`src/rtl/debounce_pkg.sv`:
```
// rtl/debounce_pkg.sv - shared types and defaults for the debounce/edge-detect block
// Contents: deb_state_e FSM encoding, default synchroniser depth and debounce length.
package debounce_pkg;

  typedef enum logic [1:0] {
    ST_LOW    = 2'd0,
    PEND_HIGH = 2'd1,
    ST_HIGH   = 2'd2,
    PEND_LOW  = 2'd3
  } deb_state_e;

  localparam int DEB_SYNC_STAGES_DEF = 2;
  localparam int DEB_CYCLES_DEF      = 4;

endpackage

```
`src/rtl/sync_chain.sv`:
```
// rtl/sync_chain.sv - multi-flop synchroniser for one asynchronous bit
// Ports: clk (rising edge), rst_n (sync, active-low, clears every stage),
//        d (asynchronous input), q (last synchroniser stage).
// Parameter STAGES: number of flops, 2 or more.
module sync_chain #(
  parameter int STAGES = 2
) (
  input  logic clk,
  input  logic rst_n,
  input  logic d,
  output logic q
);

  logic [STAGES-1:0] s;

  always_ff @(posedge clk) begin
    if (!rst_n) begin
      s <= '0;
    end else begin
      s <= {s[STAGES-2:0], d};
    end
  end

  assign q = s[STAGES-1];

endmodule

```
`src/rtl/debounce_edge_detect.sv`:
```
// rtl/debounce_edge_detect.sv - synchronise, debounce and edge-detect one level input
// Ports: clk (rising edge), rst_n (sync, active-low), din (asynchronous raw level),
//        dout (debounced level), rise/fall (registered one-cycle strobes on dout change),
//        edge_cnt (8-bit count of dout changes, mod 256).
// Build option: define DEBOUNCE_EDGE_CNT_EN to build the edge counter; otherwise
//        edge_cnt is tied to zero.
module debounce_edge_detect
  import debounce_pkg::*;
#(
  parameter int SYNC_STAGES     = DEB_SYNC_STAGES_DEF,
  parameter int DEBOUNCE_CYCLES = DEB_CYCLES_DEF,
  parameter int CNT_W           = $clog2(DEBOUNCE_CYCLES + 1)
) (
  input  logic       clk,
  input  logic       rst_n,
  input  logic       din,
  output logic       dout,
  output logic       rise,
  output logic       fall,
  output logic [7:0] edge_cnt
);

  localparam logic [CNT_W-1:0] CNT_ONE  = CNT_W'(1);
  localparam logic [CNT_W-1:0] CNT_LAST = CNT_W'(DEBOUNCE_CYCLES - 1);

  logic             sy;
  deb_state_e       state;
  logic [CNT_W-1:0] cnt;
  logic             commit;

  sync_chain #(
    .STAGES(SYNC_STAGES)
  ) u_sync (
    .clk  (clk),
    .rst_n(rst_n),
    .d    (din),
    .q    (sy)
  );

  // A commit happens on the edge where the final required differing sample
  // arrives. With a one-cycle filter the stable states commit directly.
  always_comb begin
    commit = 1'b0;
    unique case (state)
      ST_LOW, ST_HIGH:     commit = (sy != dout) && (DEBOUNCE_CYCLES == 1);
      PEND_HIGH, PEND_LOW: commit = (sy != dout) && (cnt == CNT_LAST);
      default:             commit = 1'b0;
    endcase
  end

  always_ff @(posedge clk) begin
    if (!rst_n) begin
      state <= ST_LOW;
      cnt   <= '0;
      dout  <= 1'b0;
      rise  <= 1'b0;
      fall  <= 1'b0;
    end else begin
      rise <= 1'b0;
      fall <= 1'b0;
      if (commit) begin
        state <= dout ? ST_LOW : ST_HIGH;
        cnt   <= '0;
        dout  <= ~dout;
        rise  <= ~dout;
        fall  <= dout;
      end else begin
        unique case (state)
          ST_LOW: begin
            if (sy) begin
              state <= PEND_HIGH;
              cnt   <= CNT_ONE;
            end
          end
          ST_HIGH: begin
            if (!sy) begin
              state <= PEND_LOW;
              cnt   <= CNT_ONE;
            end
          end
          // sy matching the current level wins over a pending count: glitch rejected.
          PEND_HIGH: begin
            if (!sy) begin
              state <= ST_LOW;
              cnt   <= '0;
            end else begin
              cnt <= cnt + CNT_ONE;
            end
          end
          PEND_LOW: begin
            if (sy) begin
              state <= ST_HIGH;
              cnt   <= '0;
            end else begin
              cnt <= cnt + CNT_ONE;
            end
          end
          default: begin
            state <= ST_LOW;
            cnt   <= '0;
          end
        endcase
      end
    end
  end

`ifdef DEBOUNCE_EDGE_CNT_EN
  logic [7:0] edge_q;

  always_ff @(posedge clk) begin
    if (!rst_n) begin
      edge_q <= 8'd0;
    end else if (commit) begin
      edge_q <= edge_q + 8'd1;
    end
  end

  assign edge_cnt = edge_q;
`else
  assign edge_cnt = 8'd0;
`endif

endmodule

```
`config.mk`:
```
export PLATFORM = ihp-sg13g2
export DESIGN_NAME = debounce_edge_detect
export DESIGN_NICKNAME = d
export VERILOG_FILES = /design/src/rtl/debounce_pkg.sv /design/src/rtl/sync_chain.sv /design/src/rtl/debounce_edge_detect.sv
export SDC_FILE = /design/constraint.sdc
export NUM_CORES = 1
export LEC_CHECK = 0
export ABC_CLOCK_PERIOD_IN_PS = 1000
export BUFFER_PORTS_ARGS = -buffer_cell sg13g2_buf_2
export CAP_MARGIN = 20
export CORE_AREA = 17 17 80 83
export DETAILED_ROUTE_END_ITERATION = 6
export DIE_AREA = 0 0 97 100
export PLACE_DENSITY = 0.54
export RECOVER_POWER = 25
export SETUP_SLACK_MARGIN = 0.2
export SYNTH_ARGS = -nofsm -noshare
export SYNTH_HDL_FRONTEND = slang
export SYNTH_HIERARCHICAL = 1
export SYNTH_SLANG_ARGS = --single-unit
```
`constraint.sdc`:
```
create_clock -name clk -period 1 [get_ports clk]
set_clock_uncertainty 0.2 [all_clocks]
set_input_delay 0.05 -clock clk [delete_from_list [all_inputs] [get_ports clk]]
set_output_delay 0.05 -clock clk [all_outputs]
set_load 0.1 [all_outputs]
```
======== Yosys cells after proc, flatten, opt, wreduce, memory -nomap -nowiden ========
Index checks and enable logic that the tools add are counted.
storage, ports and cells
  register bits ........................... 10
  logic and storage cells ................. 41
  bits of input ports ..................... 3
  output and inout bits ................... 11
cells by class
  muxes and demuxes ....................... 13
  reduce and logical (&&, ||, !) cells .... 8
  eq/ne operators ......................... 11
  bitwise gates (word level) .............. 2
  add/subtract/negate cells ............... 1
operator list
  operator               number
  $mux W2                6
  $mux W3                4
  $pmux W3 S4            1
  $pmux W2 S4            1
  $ne A3 B2 Y1 const B   2
  $ne A3 B3 Y1 const B   2
  $reduce_or A2 Y1       3
  $eq A2 B2 Y1 const B   2
  $reduce_and A2 Y1      2
  $reduce_and A4 Y1      1
  $add A3 B1 Y3 const B  1
  $eq A3 B2 Y1 const B   1
  $eq A2 B1 Y1 const B   1
  $logic_not A2 Y1       1
  $ne A2 B1 Y1 const B   1
  $ne A2 B2 Y1 const B   1
  $not A1 Y1             2
  $pmux W1 S2            1
  $logic_and A1 B1 Y1    1
  $ne A1 B1 Y1           1

======== Depth between registers and ports, before layout ========
Gate-level depths: netlist (run 1).
  depth in word-level cells ............... 5
  mapped depth ............................ 4
  depth with buffers taken out ............ 4

======== By module ========
Netlist (run 1), hierarchy kept.
by module, submodules not included
  module                area each (µm²)  seq. area each (µm²)  cells each  instances
  debounce_edge_detect  760.2            391.9                 46          1
  sync_chain            123.4            98.0                  5           1

======== Least setup slack after synthesis (run 1) ========
Ideal clock, no wire load.
  kind .................................... register -> register
  start ................................... register dout
  end ..................................... register state[1]
  cell stages (with the launch flop) ...... 5
  path buffers ............................ 0
  period minus slack after synthesis ...... 1.390 ns
  data arrival time ....................... 1.073 ns
  slack ................................... -0.390 ns
  library setup time ...................... 0.117 ns
  required time ........................... 0.683 ns
  cell sequence ........................... dfrbpq_1 xnor2_1 nor4_2 mux2_1 and2_1
between the ends
  longest elaborated chain between the ends .. 5
  elaborated cells on any way between the ends .. 10
  those cells by class .................... 5 x eq/ne; 3 x mux; 2 x reduce/logical
RTL lines
  what                                                                  RTL line                    RTL
  start, declared                                                       debounce_edge_detect.sv:17  output logic dout,
  start signal, assigned                                                debounce_edge_detect.sv:64  dout <= ~dout;
  $ne A1 B1 Y1                                                          debounce_edge_detect.sv:46  PEND_HIGH, PEND_LOW: commit = (sy != dout) && (cnt == CNT_LAST);
  $logic_and A1 B1 Y1                                                   debounce_edge_detect.sv:46
  $pmux W1 S2                                                           debounce_edge_detect.sv:44  unique case (state)
  $ne A3 B2 Y1 (no source line) / $ne A3 B3 Y1 (equally long branches)  n/a
  $reduce_and A4 Y1 (no source line)                                    n/a
  end signal, assigned                                                  debounce_edge_detect.sv:62  state <= dout ? ST_LOW : ST_HIGH;
  end, declared                                                         debounce_edge_detect.sv:27  deb_state_e state;
Parallel ways exist; a longest one is shown, timed or not.
A chain may end at the register's enable or synchronous reset.

======== Worst setup path in the final report (run 1) ========
Ends and elaborated chain as after synthesis.

==> summary.md, run 1 <==
| Metric | Value |
|---|---|
| Max-cap viol count | `0` |
| Hold Vio Cnt, Final | `10` |
| Sequential-to-total area share from yosys stat | `~55%` |
| Area fraction in compound gates after synthesis | `between 3 and 4%` |
| Clock latency on the worst-skew pair | `approximately 0.16 ns` |
| Die H | `roughly 100 um` |
| Register share of total power | `approximately 70%` |
| Cell area after synthesis | `884 um2` |
| Worst Setup End Kind | `flip-flop` |
| Reg clk slew, reported paths | `0.05 ns` |
| Root Buffer Master | `buf_2` |
| Tightest Pin Transition | `around 0.20 ns` |
| Final HPWL DP | `998 um` |
| Net Sw Power | `between 150 and 200 uW` |
| Fmax | `~0.94 GHz` |
| Global-route wire length before repair | `between 1500 and 2000 um` |
| Routed WL per cell | `15.7 um` |
| Switching share of power | `between 10% and 20%` |
| 1st-pass router iterations | `2` |
| R2r setup slk | `-0.06 ns` |
| Cell count after synthesis | `around 50` |
| Slowest stage delay, CP | `0.21 ns` |
| Combinational Power Share | `11.1%` |
| # IOs | `14` |
| Slowest stage cell on the critical path | `mux2_1` |
| Min-Delay Endpoint | `u_sync/s[1]` |
| Final worst slack | `-0.0584 ns` |
| Critical-path cell list | `xnor2_1 -> nor4_2 -> mux2_1 -> and2_1` |
| Crit path DAT | `between 0.9 and 1 ns` |
| Combinational family with the most area after synthesis | `simple AND/OR/NAND/NOR gates` |
| Post-CTS Hold Buffers | `1` |
| Final instance area | `0.00121 mm2` |
| Nets | `84` |
| Die ar. | `about 0.0097 mm2` |
| Core Area | `approximately 0.0038 mm2` |
| Drt via density | `4.08` |
| Area post-placement | `about 0.0010 mm2` |
| Share of cells above drive strength 1 | `between 20% and 30%` |
| Cell area power density | `648 mW/mm2` |
| Tot GR Track Use | `2.03%` |
| Setup violators final | `7` |
| Remaining DRCs | `0` |
| # diodes | `0` |
| Syn_area_per_cell | `17.3 um2` |
| Largest net degree at the start of global routing | `8` |
| Multiplexer area fraction after synthesis | `2.05%` |
| Fin crit share | `106%` |
| Slew Limit Fails | `0` |
| Tot Pwr | `roughly 780 uW` |
| Final ANT Viol Nets | `0` |
| Layout fillers | `between 200 and 300` |
| WL final | `roughly 1300 um` |
| Via count | `roughly 330` |
| Crit path max fanout | `4` |
| Clk sinks | `10` |
| Hold Slack | `-0.111 ns` |
| FP Rows | `16` |
| Outcome | `complete, but fails checks` |
| Max-fanout violation count | `0` |
| Worst slack, placed | `-0.0488 ns` |
| Tapcells | `0` |
| Worst min path class | `input port to flip-flop` |
| Port buffer count | `5` |
| DR iter-0 viols | `7` |
| Initial Utilization | `between 20% and 30%` |
| Area growth from synthesis to layout | `36.6%` |
| Hold depth | `2` |
| Int Pwr | `629 uW` |
| CP Data Required Time | `around 0.85 ns` |
| CTS tree | `done` |
| Post-Route Utilization | `a little under a third` |
| Die X | `slightly below 100 um` |
| R2r worst-path depth | `4` |
| GPL Wtd Cong | `~0.47` |
| Slew headroom | `roughly nine tenths` |
| Yosys synthesis warning count | `4` |
| Setup CP Type | `flip-flop to flip-flop` |
| Simple-gate share of the synthesized area | `about a fifth` |
| Number of global-route vias before repair | `approximately 350` |
| Nature of the critical path startpoint | `flip-flop` |
| Setup TNS | `-0.232 ns` |
| Initial antenna violation count | `0` |
| Clk network pwr share | `a little under a fifth` |
| CTS Buf Count | `3` |
| Total gr overflow | `0` |
| DP Cell Count | `72` |
| Finished Layout Cells | `80` |
| Failing checks | `negative hold slack, negative setup slack` |
| XOR/XNOR Fraction of Synth Area | `under 10%` |
| CTS Buffer Depth | `2` |
| RSZ-0062 raised after global routing | `yes` |
| RR Endpoint | `state[1]` |
| Reg-to-Reg Start | `dout` |
| Yosys reg bits | `10` |
| Htree depth | `1` |
| VDD IR max | `2.38 mV` |
| Crit path time final | `about 1.1 ns` |
| HP Start | `rst_n` |
| P_leak | `roughly 160 nW` |
| Synth cell types | `17` |
-- power by group through the flow --
| stage | Combinational, mW | Clock [mW] | Sequential, mW |
|---|---|---|---|
| 6_report | 0.0867 | 0.148 | 0.547 |
| 5_1_grt | 0.0911 | 0.173 | 0.546 |
| 4_1_cts | 0.0846 | 0.152 | 0.546 |
| 3_5_place_dp | 0.0792 | 0 | 0.556 |
| 3_3_place_gp | 0.0792 | 0 | 0.556 |
| 2_1_floorplan | 0.0755 | 0 | 0.557 |
-- cell usage after synthesis --
cell / count / area (um2)
nand3b_1: 2 / 25.4
mux2_1: 1 / 18.1
tiehi: 2 / 14.5
buf_1: 8 / 58.1
xor2_1: 2 / 29.0
nor4_2: 1 / 21.8
nand2_2: 1 / 10.9
tielo: 1 / 7.26
nand2_1: 3 / 21.8
nor2_1: 3 / 21.8
nand2b_1: 1 / 9.07
dfrbpq_1: 10 / 490
inv_1: 3 / 16.3
nand3_1: 2 / 18.1
xnor2_1: 4 / 58.1
a21oi_1: 3 / 27.2
and2_1: 4 / 36.3
-- flip-flops by register name, indices dropped and copies added, names as in the netlist --
| register | flops |
|---|---|
| cnt | 3 |
| dout | 1 |
| fall | 1 |
| rise | 1 |
| state | 2 |
| u_sync/s | 2 |
-- logic make-up after synthesis --
logic type | Yosys count
simple gates | 17
compound gates | 3
other cells | 3
mux | 1
flops | 10
buf+inv | 11
xor+xnor | 6
-- critical path: cells and delay by family, from the launching register on --
kind          cells  cell delay [ns]
simple gates      2             0.25
mux               1             0.21
xor+xnor          1             0.10
flops             1             0.20
-- final cells by class --
cell class              count  area (um2)  share of cell area, %
multi-input cells          27         308                   25.6
flip-flops and latches     10         492                   40.8
repair buffers             18         225                   18.6
tie cells                  18         131                   10.8
clock buffers               4        34.5                   2.86
inverters                   3        16.3                   1.35
-- timing repair --
item | CTS | global route
setup buffers | 3 | 0
pin swaps | 1 | 0
resized for setup | 8 | 5
endpoints found under the setup margin | 11 | 11
endpoints found under the hold margin | 10 | 10
-- metal layers --
metal	GRT usage [%]	vias up	routed length [um]
Metal1	-	198	-
Metal2	4.58	126	698
Metal3	3.65	2	554
Metal4	0	0	5
Metal5	0	-	0
-- how the worst max path moves through the flow --
stage | from | end | slack (ns) | depth (start not counted)
2_1_floorplan | dout | state[1] | -0.21 | 4
3_3_place_gp | u_sync/s[1] | state[1] | -0.03 | 4
3_5_place_dp | cnt[0] | state[1] | -0.05 | 4
4_1_cts | dout | state[1] | -0.05 | 4
5_1_grt | cnt[0] | cnt[2] | -0.13 | 6
6_report | dout | state[1] | -0.06 | 4
-- placed cells by master, fill, tap and decap left out --
cell type	Yosys	layout
buf_4	0	1
dfrbpq_1	10	9
xnor2_1	4	4
and2_1	4	4
dfrbpq_2	0	1
nand3_1	2	2
nor2_1	3	3
nand2b_2	0	1
mux2_1	1	1
tiehi	2	10
buf_1	8	10
xor2_1	2	2
buf_16	0	1
a21oi_1	3	2
nor4_2	1	1
nand2_2	1	1
nand2_1	3	3
inv_1	3	3
buf_8	0	2
a21oi_2	0	1
buf_2	0	7
nand3b_1	2	2
dlygate4sd3_1	0	1
tielo	1	8
Note: power is estimated with default switching activity, not from simulation.
==> inputs of run 2 (changes only) <==
--- a/config.mk
+++ b/config.mk
@@ -13,7 +13,9 @@
 export DIE_AREA = 0 0 97 100
 export PLACE_DENSITY = 0.54
 export RECOVER_POWER = 25
+export REMOVE_ABC_BUFFERS = 1
 export SETUP_SLACK_MARGIN = 0.2
+export SKIP_CTS_REPAIR_TIMING = 1
 export SYNTH_ARGS = -nofsm -noshare
 export SYNTH_HDL_FRONTEND = slang
 export SYNTH_HIERARCHICAL = 1
==> summary.md, run 2 (synthesized netlist as in run 1, its figures left out) <==
| Metric | Value |
|---|---|
| Outcome | `complete, but fails checks (unchanged)` |
| Failing checks | `negative hold slack, negative setup slack (unchanged)` |
| Root Buffer Master | `buf_2 (unchanged)` |
| Int Pwr | `617 uW (was 629 uW)` |
| Worst min path class | `input port to flip-flop (unchanged)` |
| Register share of total power | `70.4% (was 70.0%)` |
| Slowest stage cell on the critical path | `mux2_1 (unchanged)` |
| Largest net degree at the start of global routing | `8 (unchanged)` |
| Clk sinks | `10 (unchanged)` |
| Crit path max fanout | `4 (unchanged)` |
| Max-fanout violation count | `0 (unchanged)` |
| Clk network pwr share | `18.4% (was 18.9%)` |
| R2r setup slk | `-0.07 ns (was -0.06 ns)` |
| Setup violators final | `7 (unchanged)` |
| Fmax | `0.938 GHz (was 0.945 GHz)` |
| Worst slack, placed | `-0.0620 ns (was -0.0488 ns)` |
| Die X | `97 um (unchanged)` |
| Share of cells above drive strength 1 | `26.9% (was 20.0%)` |
| Final HPWL DP | `1050 um (was 998 um)` |
| Routed WL per cell | `16.5 um (was 15.7 um)` |
| Final worst slack | `-0.0659 ns (was -0.0584 ns)` |
| CTS Buf Count | `3 (unchanged)` |
| Largest register FFs | `3 (unchanged)` |
| Global-route wire length before repair | `1980 um (was 1960 um)` |
| Top delay family on crit path | `simple AND/OR/NAND/NOR gates (unchanged)` |
| Number of global-route vias before repair | `347 (was 349)` |
| # diodes | `0 (unchanged)` |
| CP Data Required Time | `0.86 ns (was 0.85 ns)` |
| Crit path time final | `1.07 ns (was 1.06 ns)` |
| 1st-pass router iterations | `4 (was 2)` |
| P_leak | `165 nW (was 164 nW)` |
| Tot GR Track Use | `2.06% (was 2.03%)` |
| Finished Layout Cells | `78 (was 80)` |
| Critical-path cell list | `xnor2_1 -> nor4_2 -> mux2_1 -> and2_1 (unchanged)` |
| Remaining DRCs | `0 (unchanged)` |
| Final ANT Viol Nets | `0 (unchanged)` |
| Slew Limit Fails | `0 (unchanged)` |
| Hold Slack | `-0.116 ns (was -0.111 ns)` |
| Crit path DAT | `0.92 ns (was 0.91 ns)` |
| FP Rows | `16 (unchanged)` |
| Tapcells | `0 (unchanged)` |
| Reg clk slew, reported paths | `0.06 ns (was 0.05 ns)` |
| Die H | `100 um (unchanged)` |
| Fin crit share | `107% (was 106%)` |
| Most common cell after layout, fill and taps aside | `tiehi` |
| Via count | `330 (was 326)` |
| Nature of the critical path startpoint | `flip-flop (unchanged)` |
| Slew headroom | `91.8% (was 91.9%)` |
| RSZ-0062 raised after global routing | `yes (unchanged)` |
| VDD IR max | `2.86 mV (was 2.38 mV)` |
| Cell area power density | `647 mW/mm2 (was 648 mW/mm2)` |
| Hold Vio Cnt, Final | `10 (unchanged)` |
| WL final | `1290 um (was 1260 um)` |
| Initial antenna violation count | `0 (unchanged)` |
| Worst Setup End Kind | `flip-flop (unchanged)` |
| DP Cell Count | `72 (unchanged)` |
| Slowest stage delay, CP | `0.21 ns (about the same)` |
| CTS tree | `done (unchanged)` |
| Nets | `83 (was 84)` |
| Die ar. | `0.00970 mm2 (unchanged)` |
| Clock latency on the worst-skew pair | `0.16 ns (about the same)` |
| Area growth from synthesis to layout | `35.9% (was 36.6%)` |
| Biggest register | `cnt (unchanged)` |
| Biggest regs | `cnt x3, state x2, u_sync/s x2 (unchanged)` |
| Core Area | `0.00377 mm2 (unchanged)` |
| Switching share of power | `20.6% (was 19.5%)` |
| Tot Pwr | `777 uW (was 781 uW)` |
| Drt via density | `4.23 (was 4.08)` |
| Max-cap viol count | `0 (unchanged)` |
| Total gr overflow | `0 (unchanged)` |
| Combinational Power Share | `11.2% (was 11.1%)` |
| GPL Wtd Cong | `0.489 (was 0.469)` |
| Critical path buffers and inverters | `0 (unchanged)` |
| # IOs | `14 (unchanged)` |
| CTS Buffer Depth | `2 (unchanged)` |
| Most frequent cells in the layout | `tiehi, tielo, buf_2, dfrbpq_1, buf_1 (was buf_1, tiehi, dfrbpq_1, tielo, buf_2)` |
| Port buffer count | `5 (unchanged)` |
| Tightest Pin Transition | `0.206 ns (was 0.204 ns)` |
| Initial Utilization | `23.4% (unchanged)` |
| Setup CP Type | `flip-flop to flip-flop (unchanged)` |
| DR iter-0 viols | `15 (was 7)` |
| Htree depth | `1 (unchanged)` |
| Net Sw Power | `160 uW (was 153 uW)` |
-- run 2: power by group through the flow --
stage                     Clock [mW]  Sequential, mW  Combinational [mW]
after floorplan                    0           0.557              0.0693
after global placement             0           0.555              0.0794
after detailed placement           0           0.556              0.0797
after CTS                      0.149           0.546              0.0799
after global routing           0.170           0.546              0.0915
final                          0.143           0.547              0.0871
-- run 2: final timing paths --
path	start	endpoint	cells past startpoint
hold / removal	rst_n	u_sync/s[1]	2
hold reg to reg	u_sync/s[0]	u_sync/s[1]	1
setup reg to reg	u_sync/s[1]	state[1]	4
setup / recovery	u_sync/s[1]	state[1]	4
-- run 2: stage by stage --
stage          hold WS [ns]  TNS (ns)  instance area, um2  utilization [%]
5_1_grt              -0.127    -0.673                1200             31.8
6_report             -0.116    -0.203                1200             31.8
4_1_cts              -0.168    -0.258                1070             28.4
3_3_place_gp        0.00523   -0.0239                1050             27.7
3_5_place_dp        0.00925    -0.145                1050             27.7
2_1_floorplan       -0.0683     -2.18                 934                -
-- run 2: routing by layer --
metal | global-route usage (%) | vias up | routed length, um
Metal1 | - | 195 | -
Metal4 | 0 | 0 | 0
Metal2 | 4.58 | 135 | 676
Metal5 | 0 | - | 0
Metal3 | 3.76 | 0 | 611
-- run 2: final cells by class --
class                           instances  area (um2)
Fill cell                             254        2570
Sequential cell                        10         494
Multi-Input combinational cell         27         323
Timing Repair Buffer                   17         210
Tie cell                               18         131
Clock buffer                            3        27.2
Inverter                                3        16.3
==> inputs of run 3 (changes only) <==
==> constraint.sdc (replaced) <==
create_clock -name clk -period 1 [get_ports clk]
set_clock_uncertainty 0.2 [all_clocks]
set_input_delay 0.2 -clock clk [delete_from_list [all_inputs] [get_ports clk]]
set_output_delay 0.2 -clock clk [all_outputs]
set_load 0.1 [all_outputs]
==> summary.md, run 3 (synthesized netlist as in run 1, its figures left out) <==
| Metric | Value |
|---|---|
| Crit path DAT | `0.92 ns (about the same)` |
| Slew headroom | `91.8% (about the same)` |
| Most frequent cells in the layout | `tiehi, tielo, buf_2, dfrbpq_1, buf_1 (unchanged)` |
| Global-route wire length before repair | `1980 um (unchanged)` |
| Htree depth | `1 (unchanged)` |
| Final worst slack | `-0.0653 ns (was -0.0659 ns)` |
| VDD IR max | `2.87 mV (was 2.86 mV)` |
| Initial Utilization | `23.4% (unchanged)` |
| Number of global-route vias before repair | `347 (unchanged)` |
| Largest net degree at the start of global routing | `8 (unchanged)` |
| Slew Limit Fails | `0 (unchanged)` |
| Hold depth | `2 (unchanged)` |
| Most common cell after layout, fill and taps aside | `tiehi (unchanged)` |
| Net Sw Power | `161 uW (was 160 uW)` |
| Worst min path class | `input port to flip-flop (unchanged)` |
| Tot GR Track Use | `2.06% (unchanged)` |
| Max-cap viol count | `0 (unchanged)` |
| Hold Vio Cnt, Final | `1 (was 10)` |
| Critical-path cell list | `xnor2_1 -> nor4_2 -> mux2_1 -> and2_1 (unchanged)` |
| Slowest stage cell on the critical path | `mux2_1 (unchanged)` |
| DR iter-0 viols | `21 (was 15)` |
| Outcome | `complete, but fails checks (unchanged)` |
| # IOs | `14 (unchanged)` |
| Setup TNS | `-0.221 ns (was -0.203 ns)` |
| Slowest stage delay, CP | `0.21 ns (about the same)` |
| Setup violators final | `8 (was 7)` |
| Switching share of power | `20.7% (was 20.6%)` |
| WL final | `1310 um (was 1290 um)` |
| Tightest Pin Transition | `0.205 ns (was 0.206 ns)` |
| Critical path buffers and inverters | `0 (unchanged)` |
| Clk sinks | `10 (unchanged)` |
| Clock latency on the worst-skew pair | `0.16 ns (about the same)` |
| Critical Path Stages | `4 (unchanged)` |
| CP Data Required Time | `0.86 ns (about the same)` |
| Core Area | `0.00377 mm2 (unchanged)` |
| Final instance area | `0.00120 mm2 (about the same)` |
| Via count | `327 (was 330)` |
| RSZ-0062 raised after global routing | `yes (unchanged)` |
| Area growth from synthesis to layout | `36.1% (was 35.9%)` |
| Area post-placement | `0.00105 mm2 (unchanged)` |
| Port buffer count | `5 (unchanged)` |
| Top delay family on crit path | `simple AND/OR/NAND/NOR gates (unchanged)` |
| Crit path max fanout | `4 (unchanged)` |
| Worst slack, placed | `-0.0620 ns (unchanged)` |
| GPL Wtd Cong | `0.489 (unchanged)` |
| Biggest regs | `cnt x3, state x2, u_sync/s x2 (unchanged)` |
| CTS Buffer Depth | `2 (unchanged)` |
| Total gr overflow | `0 (unchanged)` |
| Die ar. | `0.00970 mm2 (unchanged)` |
| Tot Pwr | `776 uW (was 777 uW)` |
| # diodes | `0 (unchanged)` |
| Largest register FFs | `3 (unchanged)` |
| Remaining DRCs | `0 (unchanged)` |
| Combinational Power Share | `11.0% (was 11.2%)` |
| Hold Slack | `-0.0152 ns (was -0.116 ns)` |
| Tapcells | `0 (unchanged)` |
| Routed WL per cell | `17.1 um (was 16.5 um)` |
| R2r worst-path depth | `4 (unchanged)` |
| Worst Setup End Kind | `flip-flop (unchanged)` |
| Share of cells above drive strength 1 | `27.3% (was 26.9%)` |
| Failing checks | `negative hold slack, negative setup slack (unchanged)` |
| Biggest register | `cnt (unchanged)` |
| Nature of the critical path startpoint | `flip-flop (unchanged)` |
| Die H | `100 um (unchanged)` |
| Drt via density | `4.25 (was 4.23)` |
| Final ANT Viol Nets | `0 (unchanged)` |
| CTS tree | `done (unchanged)` |
| Crit path time final | `1.07 ns (about the same)` |
| Max-fanout violation count | `0 (unchanged)` |
| Final HPWL DP | `1050 um (unchanged)` |
| Die X | `97 um (unchanged)` |
| Fmax | `0.939 GHz (was 0.938 GHz)` |
| Initial antenna violation count | `0 (unchanged)` |
| FP Rows | `16 (unchanged)` |
| Setup CP Type | `flip-flop to flip-flop (unchanged)` |
| Fin crit share | `107% (about the same)` |
| 1st-pass router iterations | `4 (unchanged)` |
| P_leak | `166 nW (was 165 nW)` |
| Clk network pwr share | `18.6% (was 18.4%)` |
| Register share of total power | `70.5% (was 70.4%)` |
| Cell area power density | `645 mW/mm2 (was 647 mW/mm2)` |
| Reg clk slew, reported paths | `0.06 ns (about the same)` |
| CTS Buf Count | `3 (unchanged)` |
| Nets | `82 (was 83)` |
| Root Buffer Master | `buf_2 (unchanged)` |
| Int Pwr | `615 uW (was 617 uW)` |
==> run 3: cell types whose count changed in the layout (fill, tap and decap cells not counted), sizes merged <==
cell         previous run  this run
dlygate4sd3             1         0
==> run 3: worst paths after layout <==
check / end / slack (ns) / from
setup reg to reg: state[1] / -0.07 / u_sync/s[1]
setup / recovery: state[1] / -0.07 / u_sync/s[1]
hold reg to reg: u_sync/s[1] / 0.07 / u_sync/s[0]
hold / removal: u_sync/s[0] / -0.02 / din
==> run 3: layout make-up <==
cell class              instances  area (um2)
fillers                       253        2570
flip-flops and latches         10         494
multi-input cells              27         323
repair buffers                 16         212
tie cells                      18         131
clock buffers                   3        27.2
inverters                       3        16.3
==> run 3: stage by stage <==
step | util, % | instances
3_5_place_dp | 27.7 | 72
2_1_floorplan | - | 58
6_report | 31.9 | 77
3_3_place_gp | 27.7 | 72
5_1_grt | 31.9 | 77
4_1_cts | 28.4 | 75
==> run 3: metal layers <==
layer   wire length [um]  GRT usage (%)
Metal5                 0              0
Metal4                 4              0
Metal3               594           3.76
Metal2               715           4.58
==> run 3: power groups by stage <==
stage / Combinational, mW / Sequential (mW) / Clock, mW
after floorplan: 0.0693 / 0.557 / 0
final: 0.0851 / 0.547 / 0.144
after detailed placement: 0.0797 / 0.556 / 0
after global placement: 0.0794 / 0.555 / 0
after global routing: 0.0891 / 0.546 / 0.170
after CTS: 0.0799 / 0.546 / 0.149
